### src/rtl/ic_pkg.sv
// Shared constants and FSM state encoding for the input-capture gate timer.
package ic_pkg;

    localparam int unsigned GATE_W_DEF = 24;
    localparam int unsigned CNT_W_DEF  = 16;

    typedef enum logic [2:0] {
        StIdle   = 3'd0,
        StClear  = 3'd1,
        StGate   = 3'd2,
        StSettle = 3'd3,
        StHold   = 3'd4
    } gate_state_e;

endpackage

### src/rtl/ic_gate_timer.sv
// Gate-window timer around an external capture counter: clear, count for a fixed window, latch.
// Optional continuous mode (macro IC_GATE_CONT_EN) restarts the window after each acknowledge.
module ic_gate_timer
    import ic_pkg::*;
#(
    parameter int unsigned GATE_W = GATE_W_DEF,
    parameter int unsigned CNT_W  = CNT_W_DEF
) (
    input  logic              i_sysclk,
    input  logic              i_sysrst_n,
    input  logic              i_start,
    input  logic [GATE_W-1:0] i_gate_len,
    input  logic              i_ic_flg,
    input  logic [CNT_W-1:0]  i_cnt_data,
    input  logic              i_rd_ack,
    output logic              o_clr,
    output logic              o_cnt_en,
    output logic              o_busy,
    output logic              o_res_valid,
    output logic [CNT_W-1:0]  o_res_data,
    output logic              o_res_ovf
);

    localparam logic [GATE_W-1:0] GateOne = {{(GATE_W-1){1'b0}}, 1'b1};

    gate_state_e       state_q;
    logic [GATE_W-1:0] gate_len_q;
    logic [GATE_W-1:0] gate_cnt_q;
    logic              ovf_q;
    logic              ovf_hit;
    logic [GATE_W-1:0] gate_len_eff;

    // An increment that lands on zero means the capture counter just wrapped.
    assign ovf_hit      = i_ic_flg && (i_cnt_data == '0);
    assign gate_len_eff = (i_gate_len == '0) ? GateOne : i_gate_len;

    always_ff @(posedge i_sysclk or negedge i_sysrst_n) begin
        if (!i_sysrst_n) begin
            state_q     <= StIdle;
            gate_len_q  <= '0;
            gate_cnt_q  <= '0;
            ovf_q       <= 1'b0;
            o_clr       <= 1'b0;
            o_cnt_en    <= 1'b0;
            o_busy      <= 1'b0;
            o_res_valid <= 1'b0;
            o_res_data  <= '0;
            o_res_ovf   <= 1'b0;
        end else begin
            case (state_q)
                StIdle: begin
                    if (i_start) begin
                        gate_len_q <= gate_len_eff;
                        o_clr      <= 1'b1;
                        o_busy     <= 1'b1;
                        state_q    <= StClear;
                    end
                end
                StClear: begin
                    o_clr      <= 1'b0;
                    ovf_q      <= 1'b0;
                    gate_cnt_q <= gate_len_q;
                    o_cnt_en   <= 1'b1;
                    state_q    <= StGate;
                end
                StGate: begin
                    if (ovf_hit) begin
                        ovf_q <= 1'b1;
                    end
                    gate_cnt_q <= gate_cnt_q - GateOne;
                    if (gate_cnt_q == GateOne) begin
                        o_cnt_en <= 1'b0;
                        state_q  <= StSettle;
                    end
                end
                StSettle: begin
                    // Last in-gate edge only reaches i_cnt_data during this cycle.
                    ovf_q       <= ovf_q | ovf_hit;
                    o_res_ovf   <= ovf_q | ovf_hit;
                    o_res_data  <= i_cnt_data;
                    o_res_valid <= 1'b1;
                    state_q     <= StHold;
                end
                StHold: begin
                    if (i_rd_ack) begin
                        o_res_valid <= 1'b0;
`ifdef IC_GATE_CONT_EN
                        o_clr       <= 1'b1;
                        state_q     <= StClear;
`else
                        o_busy      <= 1'b0;
                        state_q     <= StIdle;
`endif
                    end
                end
                default: begin
                    o_clr       <= 1'b0;
                    o_cnt_en    <= 1'b0;
                    o_busy      <= 1'b0;
                    o_res_valid <= 1'b0;
                    state_q     <= StIdle;
                end
            endcase
        end
    end

endmodule
### config.mk
export PLATFORM = ihp-sg13g2
export DESIGN_NAME = ic_gate_timer
export DESIGN_NICKNAME = d
export VERILOG_FILES = /design/src/rtl/ic_pkg.sv /design/src/rtl/ic_gate_timer.sv
export SDC_FILE = /design/constraint.sdc
export NUM_CORES = 1
export LEC_CHECK = 0
export CORE_UTILIZATION = 56
export CTS_CLUSTER_DIAMETER = 30
export DETAILED_ROUTE_END_ITERATION = 12
export DONT_BUFFER_PORTS = 1
export PLACE_DENSITY_LB_ADDON = 0.05
export SYNTH_ARGS = -nofsm -noshare
export SYNTH_HDL_FRONTEND = slang
export SYNTH_SLANG_ARGS = --single-unit
### constraint.sdc
create_clock -name i_sysclk -period 1.05 [get_ports i_sysclk]
set_input_delay 0.0525 -clock i_sysclk [delete_from_list [all_inputs] [get_ports i_sysclk]]
set_output_delay 0.0525 -clock i_sysclk [all_outputs]
set_load 0.01 [all_outputs]
Word-level counts from Yosys, hierarchy flattened. Index checks and enable logic that the tools add are counted.

Add/sub/neg operators: 1. Multipliers: 0. Div/mod/pow operators: 0. Magnitude comparators: 0. Equality and inequality tests: 9. Shifts and indexed selects: 0. Muxes and demuxes: 15. Bitwise gates (word level): 5. Reductions and logical operators: 17.

Operators by type and width (count): $pmux 24 s2 (1); $eq 24x1->1 const B (1); $logic_not 24->1 (1); $mux 24 (1); $sub 24x1->24 const B (1); $logic_not 16->1 (1); $pmux 3 s5 (1); $pmux 1 s3 (4); $reduce_or 3->1 (4); $reduce_and 2->1 (5); $mux 3 (3); $ne 2x2->1 const B (4); $eq 3x2->1 const B (2); $reduce_and 3->1 (2); $mux 1 (4); $not 1->1 (4); $eq 3x1->1 const B (1); $eq 3x3->1 const B (1); $logic_not 3->1 (1); $reduce_bool 3->1 (1); $pmux 1 s2 (1); $reduce_bool 2->1 (1); $logic_and 1x1->1 (1); $or 1x1->1 (1).

Bits in registers: 73. Latch bits: 0. Bits in writable memories: 0. ROM bits: 0. Output and inout bits: 21. Memories kept: 0.

Longest topological paths before layout. Gate-level depths: netlist of the first run.

Word-level depth: 4. Mapped depth: 7. Mapped depth without buffers: 5.

Worst setup path after synthesis of the first run. Ideal clock, no wire load.

Path kind: reg-to-reg. Start point: register gate_cnt_q[2]. End point: register gate_cnt_q[18]. Library setup time: 0.138 ns. Arrival: 0.980 ns. Data required time: 0.912 ns. Path slack: -0.068 ns. Cell stages (with the launch flop): 6. Buffers on the path: 1. Period minus slack after synthesis: 1.118 ns. Cells stage by stage: dfrbpq_1 > nor4_2 > and3_2 > buf_8 > nand3_1 > a221oi_1.

Cells in the longest elaborated chain, start to end: 2.

Ends and longest elaborated chain: start: declaration (RTL line ic_gate_timer.sv:28) `logic [GATE_W-1:0] gate_cnt_q;`; start signal: assignment (RTL line ic_gate_timer.sv:62) `gate_cnt_q <= gate_len_q;`; start signal: assignment (RTL line ic_gate_timer.sv:70) `gate_cnt_q <= gate_cnt_q - GateOne;`; $sub 24x1->24 (RTL line ic_gate_timer.sv:70); $pmux 24 s2 (RTL line ic_gate_timer.sv:50) `case (state_q)`.

No other way between the ends. A chain may end at the register's enable or synchronous reset.

Final worst setup path of the first run.
Start point: register gate_cnt_q[3]. End point: register gate_cnt_q[15].

Same word-level chain as after synthesis.

==> summary.md, run 1 <==
| Metric | Value |
|---|---|
| Net Sw Frac | 27.9% |
| Final setup fails | 13 |
| Worst Hold Slack | -0.179 ns |
| Tmin final | 1.10 ns |
| FMAX | 0.905 GHz |
| Crit path required time | 1.25 ns |
| # H-tree levels | 4 |
| Crit. End Element | flop |
| Worst path max stage delay | 0.23 ns |
| Residual DRC | 0 |
| Die extent in x | 144 um |
| Sequential Area | 0.00359 mm^2 |
| Register area share after synthesis | 53.6% |
| Dpl ws | -0.0507 ns |
| Largest buffer count on any clock path | 2 |
| Crit path cell chain | nor4_2 -> buf_2 -> nand4_1 -> xor2_1 -> o21ai_1 |
| Max-Cap Viols | 0 |
| Pins over their fanout limit | 1 |
| Register share of total power | 50.5% |
| Core Region | 0.0115 mm^2 |
| Port Buffers | 0 |
| HP Class | input port to asynchronous set/reset pin |
| Rows | 28 |
| Bufs and invs on worst path | 1 |
| Dominant synthesized flop cell | dfrbpq_1 |
| Worst rel slew slack | 89.7% |
| Leakage power | 0.251 uW |
| Worst Path Max Fanout | 4 |
| Total CTS buffers | 17 |
| CTS clock-pin slew for the worst setup and hold paths | 0.03 ns |
| Fin nets | 533 |
| Diode count | 0 |
| Starting Density | 58.2% |
| Area Growth Syn to Fin | 30.1% |
| DP Area | 0.00719 mm^2 |
| Area of the multi-input gates | 0.00286 mm^2 |
| Yosys cell types | 34 |
| Vias/cell | 6.61 |
| Antenna violations before repair | 0 |
| Clk pwr share | 16.1% |
| Vias in the first global route | 3343 |
| Share of layout cells above drive strength 1 | 16.0% |
| Worst skew pair latency | 0.33 ns |
| CTS tree | done |
| Boundary pin count | 66 |
| Syn Nets | 400 |
| Largest net degree at the start of global routing | 74 |
| Cell area after synthesis | 0.00668 mm^2 |
| Final WL | 14.2 mm |
| Syn_area_per_cell | 18.8 um^2 |
| Final WS setup | -0.0545 ns |
| N_taps | 0 |
| RSZ-0062 raised after global routing | yes |
| Post-route clock period utilization | 105% |
| Clock Skew | 0.00451 ns |
| Synthesized instance count | 355 |
| Vias | 3311 |
| Cts hold-fix bufs | 43 |
| Final Max Tran Viols | 0 |
| CP Launch Type | flop |
| Design area | 0.00869 mm^2 |
| PwrDens | 1440 mW/mm^2 |
| DRT iter0 DRCs | 211 |
| Final-report hold violation count | 73 |
| Clock root buffer | buf_4 |
| RePlAce Congestion | 0.522 |
| Cell family with most CP delay | simple AND/OR/NAND/NOR gates |
| Number of synthesis warnings | 1 |
| Psw | 3500 uW |
| All-Layer GR Usage | 9.18% |
| Status | complete, but fails checks |
| First-pass GRT wire length | 21.8 mm |
| Fillers | 453 |
| Fin util | 75.7% |
| Least-Margin Pin Slew | 0.259 ns |
| Arrival @ worst endpoint | 1.31 ns |
| Global route total overflow | 0 |
| Yosys reg bits | 73 |
| Die area | 0.0208 mm^2 |
| Die height | 144 um |
| Type of the worst setup path | flop to flop |
| Internal power | 9050 uW |
| Hpwl dp | 9.53 mm |
| Antenna-violating nets left | 0 |
| DR WL/cell | 28.4 um |
| Combinational power share | 33.4% |
| Failing checks | negative hold slack, max-fanout violations, negative setup slack |
| Crit path max-delay cell type | nor4_2 |
| 1st-pass router iterations | 5 |
| Clk sink count | 73 |
| Worst IR drop on VDD | 17300 uV |
## flip-flops by register name (all words and copies together), names as in the netlist
register     flops
o_cnt_en         1
o_res_valid      1
o_busy           1
state_q          3
ovf_q            1
o_res_ovf        1
gate_len_q      24
o_clr            1
o_res_data      16
gate_cnt_q      24
## cells by family after synthesis
kind of cell / Yosys count / synth area share (%)
multiplexers: 39 / 10.6
XOR/XNOR: 3 / 0.652
flip-flops: 73 / 53.6
AND/OR/NAND/NOR: 123 / 19.1
AO/OA/AOI/OAI: 75 / 11.5
buffers and inverters: 42 / 4.56
## what timing repair did
item | in CTS | in global routing
endpoints found under the setup margin | 31 | 59
pin swaps | 6 | 24
endpoints found under the hold margin | 119 | 73
resized for setup | 7 | 30
setup buffers | 7 | 11
## stage by stage
step | total power [uW] | std cells | setup TNS, ns | hold slack (ns)
4_1_cts | 12300 | 490 | -0.0328 | -0.170
6_report | 12600 | 501 | -0.373 | -0.179
3_5_place_dp | 10000 | 408 | -0.227 | 0.177
5_1_grt | 13200 | 501 | -1.34 | -0.198
2_1_floorplan | 8570 | 355 | -0.0607 | 0.150
3_3_place_gp | 9960 | 408 | -0.124 | 0.175
## layer usage
layer	routed length (um)	part of all wire (%)	up-vias	GRT usage, %
Metal5	0	0	-	0.0504
Metal4	685	4.8	0	0.394
Metal3	6340	45	116	14.7
Metal2	7180	51	1527	22.5
Metal1	-	-	1668	-
## power groups by stage
stage                     Clock [uW]  Sequential (uW)  Combinational, uW
after floorplan                    0             6190               2380
after global placement             0             6320               3640
after detailed placement           0             6350               3680
after CTS                       2060             6330               3860
after global routing            2180             6480               4570
final                           2020             6340               4190
## placed cells by master, fill, tap and decap left out, types with 6 or more instances in the layout
master          n
buf_1          65
dfrbpq_1       63
dlygate4sd3_1  43
mux2_1         39
o21ai_1        30
inv_1          26
buf_8          26
a22oi_1        20
nand3_1        19
buf_2          17
nor3_1         15
nand4_1        15
nor2_1         14
nor4_1         12
a21oi_1        12
a21o_1         10
buf_4          10
dfrbpq_2       10
or4_1           6
## cells in the mapped netlist, drive strengths merged, types with 3 or more instances
library cell | instances | area [um^2]
or4 | 6 | 87.1
nand2 | 6 | 43.5
nand3 | 19 | 172
and4 | 5 | 72.6
nand2b | 4 | 41.7
nor3 | 19 | 187
a22oi | 20 | 217
nand3b | 5 | 63.5
and2 | 3 | 27.2
a21oi | 12 | 109
and3 | 4 | 50.8
nor2 | 15 | 112
a21o | 10 | 127
nor4 | 17 | 207
dfrbpq | 73 | 3580
inv | 20 | 111
buf | 22 | 194
nand4 | 15 | 163
a221oi | 3 | 43.5
nor2b | 3 | 27.2
mux2 | 39 | 708
o21ai | 30 | 272
## final timing paths
path                       slack [ns]           start  cells after the start             end
max                             -0.05   gate_cnt_q[3]                      5  gate_cnt_q[15]
min                             -0.18      i_sysrst_n                      0  gate_len_q[17]
max reg2reg                     -0.05   gate_cnt_q[3]                      5  gate_cnt_q[15]
min reg2reg                      0.30           ovf_q                      2           ovf_q
max in group asynchronous        1.18      i_sysrst_n                      0   o_res_data[2]
min in group i_sysclk            0.23  i_gate_len[13]                      2  gate_len_q[13]
## area by class of cell
class,count,share of cell area (%)
timing repair buffer,136,18.8
multi-input combinational,240,32.9
inverter,20,1.32
clock buffer,25,5.18
sequential,73,41.4
clock inverter,7,0.438
Power figures use the tool's default switching activity.
==> inputs of run 2 (changes only) <==
Settings changed: ABC_AREA set to 1.
Clock period 1.05 ns to 0.9 ns, I/O delays scaled along.
==> summary.md, run 2 <==
| Metric | Value |
|---|---|
| Syn Nets | 477 (was 400) |
| Cts hold-fix bufs | 42 (was 43) |
| Antenna-violating nets left | 0 (unchanged) |
| Final-report hold violation count | 73 (unchanged) |
| Syn_area_per_cell | 15.3 um^2 (was 18.8 um^2) |
| Crit. End Element | flop (unchanged) |
| Simple-Gate Fraction of Synth Area | 22.2% (was 19.1%) |
| Cell area after synthesis | 0.00660 mm^2 (was 0.00668 mm^2) |
| Top cells by area, synth | dfrbpq_1 54%, nand2_1 8.2%, o21ai_1 6.5% (was dfrbpq_1 54%, mux2_1 11%, o21ai_1 4.1%) |
| First-pass GRT wire length | 24.4 mm (was 21.8 mm) |
| Vias | 4017 (was 3311) |
| PwrDens | 1860 mW/mm^2 (was 1440 mW/mm^2) |
| 1st-pass router iterations | 5 (unchanged) |
| Clock root buffer | buf_4 (unchanged) |
| Final setup fails | 73 (was 13) |
| HP Class | input port to asynchronous set/reset pin (unchanged) |
| Tmin final | 1.22 ns (was 1.10 ns) |
| Synthesized instance count | 432 (was 355) |
| Post-synth top cells | 75 x nand2_1, 73 x dfrbpq_1, 60 x inv_1 (was 73 x dfrbpq_1, 39 x mux2_1, 30 x o21ai_1) |
| Type of the worst setup path | flop to flop (unchanged) |
| Worst IR drop on VDD | 18800 uV (was 17300 uV) |
| Die height | 144 um (about the same) |
| Worst Path Max Fanout | 6 (was 4) |
| CP Launch Type | flop (unchanged) |
| Rows | 28 (unchanged) |
| Area leader, netlist | dfrbpq_1 (unchanged) |
| Reg2reg start | state_q[1] (was gate_cnt_q[3]) |
| # H-tree levels | 4 (unchanged) |
| Worst rel slew slack | 89.3% (was 89.7%) |
| Failing checks | negative hold slack, max-fanout violations, negative setup slack (unchanged) |
| RSZ-0062 raised after global routing | yes (unchanged) |
| Arrival @ worst endpoint | 1.42 ns (was 1.31 ns) |
| Global route total overflow | 0 (unchanged) |
| Vias/cell | 6.28 (was 6.61) |
| Crit path cell chain | inv_2 -> nor2_2 -> inv_2 -> nor2_2 -> buf_8 -> inv_8 -> buf_8 -> a21o_1 -> nand2_2 -> a21oi_2 -> a21oi_1 (was nor4_2 -> buf_2 -> nand4_1 -> xor2_1 -> o21ai_1) |
| DR WL/cell | 28.9 um (was 28.4 um) |
| CTS tree | done (unchanged) |
| DRT iter0 DRCs | 448 (was 211) |
| Fillers | 311 (was 453) |
| Cell with the most instances after synthesis | nand2_1 (was dfrbpq_1) |
| Number of synthesis warnings | 1 (unchanged) |
| Residual DRC | 0 (unchanged) |
| Die area | 0.0206 mm^2 (was 0.0208 mm^2) |
| Least-Margin Pin Slew | 0.267 ns (was 0.259 ns) |
| Crit path max-delay cell type | dfrbpq_2 (was nor4_2) |
| All-Layer GR Usage | 10.6% (was 9.18%) |
| Fin nets | 672 (was 533) |
| Total CTS buffers | 17 (unchanged) |
| R2r setup slk | -0.32 ns (was -0.05 ns) |
| Leakage power | 0.211 uW (was 0.251 uW) |
| Register area share after synthesis | 54.2% (was 53.6%) |
| N_taps | 0 (unchanged) |
| Worst Hold Slack | -0.193 ns (was -0.179 ns) |
| Reg2Reg Depth | 11 (was 5) |
| Starting Density | 57.7% (was 58.2%) |
| Crit path required time | 1.10 ns (was 1.25 ns) |
| Reg2reg end | gate_cnt_q[10] (was gate_cnt_q[15]) |
| Combinational family with the most area after synthesis | simple AND/OR/NAND/NOR gates (unchanged) |
| Die extent in x | 144 um (about the same) |
| Clock Skew | 0.00657 ns (was 0.00451 ns) |
| Xor/xnor share of the synthesized area | 0% (was 0.652%) |
| Area Growth Syn to Fin | 50.8% (was 30.1%) |
| Status | complete, but fails checks (unchanged) |
| Dpl ws | -0.227 ns (was -0.0507 ns) |
| Hpwl dp | 9.15 mm (was 9.53 mm) |
| Port Buffers | 0 (unchanged) |
| Yosys reg bits | 73 (unchanged) |
| Vias in the first global route | 3761 (was 3343) |
| Most common cell after layout, fill and taps aside | buf_1 (unchanged) |
| Max-Cap Viols | 0 (unchanged) |
| Antenna violations before repair | 0 (unchanged) |
| Largest regs | gate_cnt_q x24, gate_len_q x24, o_res_data x16 (unchanged) |
| Worst path max stage delay | 0.20 ns (was 0.23 ns) |
| Worst skew pair latency | 0.34 ns (was 0.33 ns) |
| CTS clock-pin slew for the worst setup and hold paths | 0.04 ns (was 0.03 ns) |
| Boundary pin count | 66 (unchanged) |
| Top cell type's share of synthesized area | 54.2% (was 53.6%) |
| Core Region | 0.0114 mm^2 (was 0.0115 mm^2) |
| Share of layout cells above drive strength 1 | 28.6% (was 16.0%) |
| Final WS setup | -0.319 ns (was -0.0545 ns) |
| Dominant synthesized flop cell | dfrbpq_1 (unchanged) |
| Complex-gate fraction of the synthesized area | 12.3% (was 11.5%) |
| Yosys cell types | 27 (was 34) |
| Post-route clock period utilization | 135% (was 105%) |
| Pins over their fanout limit | 1 (unchanged) |
| Clk sink count | 73 (unchanged) |
| Post-synthesis mux area share | 3.85% (was 10.6%) |
| Commonest non-fill, non-tap cells in the layout | 107 x buf_1, 65 x dfrbpq_1, 56 x inv_1, 47 x o21ai_1, 45 x nand2_1 (was 65 x buf_1, 63 x dfrbpq_1, 43 x dlygate4sd3_1, 39 x mux2_1, 30 x o21ai_1) |
| Largest buffer count on any clock path | 2 (unchanged) |
| Diode count | 0 (unchanged) |
| Largest net degree at the start of global routing | 74 (unchanged) |
| Final Max Tran Viols | 0 (unchanged) |
| FMAX | 0.820 GHz (was 0.905 GHz) |
| Final WL | 18.5 mm (was 14.2 mm) |
| RePlAce Congestion | 0.506 (was 0.522) |
## run 2: cell types whose count changed in the layout (fill, tap and decap cells not counted), sizes merged, moves of 17 or more
cell / previous run / this run
nor2: 15 / 52
inv: 27 / 70
a21oi: 12 / 37
buf: 118 / 174
a22oi: 20 / 2
nand2: 6 / 78
mux2: 39 / 14
o21ai: 30 / 47
## run 2: kinds of logic after synthesis
| family | count (synthesis) |
|---|---|
| AND/OR/NAND/NOR | 179 |
| AO/OA/AOI/OAI | 88 |
| buffers and inverters | 78 |
| flip-flops | 73 |
| multiplexers | 14 |
## run 2: worst max path at each step
stage,endpoint,from,slack (ns),cells after the start
3_5_place_dp,gate_cnt_q[18],gate_cnt_q[3],-0.23,10
2_1_floorplan,gate_cnt_q[18],gate_cnt_q[2],-0.12,10
5_1_grt,o_cnt_en,state_q[1],-0.38,11
4_1_cts,gate_cnt_q[18],gate_cnt_q[2],-0.23,10
3_3_place_gp,o_cnt_en,gate_cnt_q[3],-0.20,9
6_report,gate_cnt_q[10],state_q[1],-0.32,11
## run 2: critical path: cells and delay by family, from the launching register on
kind                   cells  cell delay (ns)
AO/OA/AOI/OAI              3             0.29
buffers and inverters      5             0.32
flip-flops                 1             0.20
AND/OR/NAND/NOR            3             0.27
## run 2: layer usage
layer   global-route usage, %  wire (um)  share of wire, %
Metal4                  0.114       1460               7.9
Metal2                   27.2       9750                53
Metal3                   16.2       7270                39
Metal5                      0         55              0.30
## run 2: stage by stage
step                cells  total power [uW]  utilization, %  setup TNS (ns)  instance area (um^2)
floorplan             432             10700               -           -1.18                  6720
global placement      522             12500            65.0           -5.09                  7420
detailed placement    522             12600            65.0           -6.55                  7420
CTS                   626             16600            82.3           -6.31                  9410
global route          640             19300            87.0          -19.86                  9950
finish                640             18500            87.0          -15.36                  9950
## run 2: where the power goes
part	switching [uW]	internal, uW
clock	1000	1460
combinational	4230	4310
sequential	752	6730
## run 2: cell type report
class,count,area (um^2),area share [%]
clock buffers,25,450,4.52
clock inverters,7,38.1,0.383
inverters,63,394,3.96
multi-input cells,281,2860,28.8
flip-flops and latches,73,3590,36.1
repair buffers,191,2610,26.3
## run 2: what timing repair did
action | 4_1_cts | 5_1_grt
endpoints found under the setup margin | 72 | 73
pin swaps | 24 | 27
endpoints found under the hold margin | 119 | 73
setup buffers | 33 | 26
resized for setup | 93 | 68
==> inputs of run 3 (changes only) <==
Settings changed: ABC_AREA 1 to unset.
==> summary.md, run 3 (same netlist as run 1, synthesis figures left out) <==
| Metric | Value |
|---|---|
| Hpwl dp | 9.95 mm (was 9.15 mm) |
| Type of the worst setup path | flop to flop (unchanged) |
| CTS tree | done (unchanged) |
| Final WL | 15.1 mm (was 18.5 mm) |
| Pins over their fanout limit | 1 (unchanged) |
| Least-Margin Pin Slew | 0.347 ns (was 0.267 ns) |
| RePlAce Congestion | 0.523 (was 0.506) |
| Rows | 28 (unchanged) |
| CP Launch Type | flop (unchanged) |
| Status | complete, but fails checks (unchanged) |
| Largest buffer count on any clock path | 2 (unchanged) |
| Busiest grt layer | Metal2 (unchanged) |
| Core Region | 0.0115 mm^2 (was 0.0114 mm^2) |
| Worst setup path end | gate_cnt_q[10] (unchanged) |
| Vias | 3540 (was 4017) |
| First-pass GRT wire length | 23.5 mm (was 24.4 mm) |
| Starting Density | 58.2% (was 57.7%) |
| Die height | 144 um (about the same) |
| # H-tree levels | 4 (unchanged) |
| All-Layer GR Usage | 9.78% (was 10.6%) |
| Vias in the first global route | 3551 (was 3761) |
| Sequential Area | 0.00360 mm^2 (was 0.00359 mm^2) |
| Max-Cap Viols | 0 (unchanged) |
| R2r setup slk | -0.20 ns (was -0.32 ns) |
| Final-report hold violation count | 73 (unchanged) |
| Antenna violations before repair | 0 (unchanged) |
| Total CTS buffers | 17 (unchanged) |
| Reg2reg end | gate_cnt_q[10] (unchanged) |
| 1st-pass router iterations | 4 (was 5) |
| Crit path required time | 1.11 ns (was 1.10 ns) |
| Global route total overflow | 0 (unchanged) |
| GR Util Metal3 | 14.4% (was 16.2%) |
| Worst Path Max Fanout | 5 (was 6) |
| Port Buffers | 0 (unchanged) |
| Worst IR drop on VDD | 20100 uV (was 18800 uV) |
| Final Max Tran Viols | 0 (unchanged) |
| Diode count | 0 (unchanged) |
| Die area | 0.0208 mm^2 (was 0.0206 mm^2) |
| Tmin final | 1.10 ns (was 1.22 ns) |
| Cts hold-fix bufs | 42 (unchanged) |
| Failing checks | negative hold slack, max-fanout violations, negative setup slack (unchanged) |
| Leakage power | 0.222 uW (was 0.211 uW) |
| Die extent in x | 144 um (about the same) |
| Crit. End Element | flop (unchanged) |
| Vias/cell | 6.48 (was 6.28) |
| N_taps | 0 (unchanged) |
| PwrDens | 1680 mW/mm^2 (was 1860 mW/mm^2) |
| Post-route clock period utilization | 122% (was 135%) |
| GR Metal4 Demand/Resource | 0.0876% (was 0.114%) |
| Commonest non-fill, non-tap cells in the layout | 87 x buf_1, 61 x dfrbpq_1, 42 x dlygate4sd3_1, 39 x mux2_1, 34 x buf_2 (was 107 x buf_1, 65 x dfrbpq_1, 56 x inv_1, 47 x o21ai_1, 45 x nand2_1) |
| Reg2reg start | gate_cnt_q[2] (was state_q[1]) |
| Arrival @ worst endpoint | 1.31 ns (was 1.42 ns) |
| Largest net degree at the start of global routing | 74 (unchanged) |
| Clock root buffer | buf_4 (unchanged) |
| Antenna-violating nets left | 0 (unchanged) |
| Total power | 15700 uW (was 18500 uW) |
| Metal2 Usage GRT | 26.1% (was 27.2%) |
| DRT iter0 DRCs | 325 (was 448) |
| Reg2Reg Depth | 6 (was 11) |
| Critical path launch point | gate_cnt_q[2] (was state_q[1]) |
| Fin nets | 578 (was 672) |
| Worst skew pair latency | 0.34 ns (about the same) |
| DR WL/cell | 27.7 um (was 28.9 um) |
| Worst rel slew slack | 86.2% (was 89.3%) |
| Area of the multi-input gates | 0.00291 mm^2 (was 0.00286 mm^2) |
| Clock Skew | 0.0110 ns (was 0.00657 ns) |
| Clk sink count | 73 (unchanged) |
| Fillers | 414 (was 311) |
| Largest regs | gate_cnt_q x24, gate_len_q x24, o_res_data x16 (unchanged) |
| RSZ-0062 raised after global routing | yes (unchanged) |
| Worst Hold Slack | -0.195 ns (was -0.193 ns) |
| Area Growth Syn to Fin | 39.8% (was 50.8%) |
| Boundary pin count | 66 (unchanged) |
| Residual DRC | 0 (unchanged) |
| CTS clock-pin slew for the worst setup and hold paths | 0.03 ns (was 0.04 ns) |
| FMAX | 0.910 GHz (was 0.820 GHz) |
| Final WS setup | -0.199 ns (was -0.319 ns) |
| HP Class | input port to asynchronous set/reset pin (unchanged) |
| Most common cell after layout, fill and taps aside | buf_1 (unchanged) |
| Final setup fails | 58 (was 73) |
| Share of layout cells above drive strength 1 | 20.9% (was 28.6%) |
[run 3: cell types whose count changed in the layout (fill, tap and decap cells not counted), sizes merged, moves of 11 or more]
cell / previous run / this run
nand2: 78 / 6
nor4: 6 / 17
nor2: 52 / 15
a21oi: 37 / 12
mux2: 14 / 39
nand4: 3 / 15
inv: 70 / 27
o21ai: 47 / 30
a22oi: 2 / 20
[run 3: critical path: stages, from the launching register on]
cell	delay (ns)
dfrbpq_2	0.19
buf_1	0.12
or4_1	0.20
buf_4	0.10
nor4_2	0.17
a21o_1	0.14
a22oi_1	0.06
[run 3: final cells by class]
cell class / instances / area share, %
multi-input cells: 240 / 31.1
repair buffers: 181 / 23.9
clock inverters: 7 / 0.408
inverters: 20 / 1.24
clock buffers: 25 / 4.82
flip-flops and latches: 73 / 38.5
[run 3: metal layers]
metal   part of all wire, %  wire [um]
Metal2                   52       7940
Metal3                   42       6350
Metal4                  5.6        840
Metal5                    0          0
[run 3: per-stage QoR]
step	instance area (um^2)	cells	setup slack (ns)	setup TNS, ns	utilization [%]
floorplan	6840	355	-0.206	-1.51	-
global placement	7530	445	-0.149	-3.47	65.5
detailed placement	7530	445	-0.175	-4.36	65.5
CTS	9040	535	-0.170	-2.97	78.7
global route	9340	546	-0.258	-6.76	81.3
finish	9340	546	-0.199	-3.77	81.3
[run 3: report_power, final]
group          total, uW  switching (uW)  internal, uW
sequential          7380             777          6600
combinational       5960            2720          3240
clock               2380             918          1460
total              15700            4410         11300
[run 3: worst min path at each step]
stage / startpoint / endpoint / slack, ns / cells after the start
finish: i_sysrst_n / gate_len_q[21] / -0.20 / 0
floorplan: i_sysrst_n / gate_cnt_q[0] / 0.14 / 0
detailed placement: i_sysrst_n / gate_len_q[21] / 0.17 / 0
CTS: i_sysrst_n / gate_len_q[21] / -0.18 / 0
global placement: i_sysrst_n / gate_len_q[21] / 0.17 / 0
global route: i_sysrst_n / gate_len_q[18] / -0.23 / 0
[run 3: repair_timing]
action                                  CTS  global route
setup buffers                            17            12
gates resized for setup                  38            20
pin swaps                                18            15
endpoints found under the setup margin   67            61
hold endpoints to repair                118            73
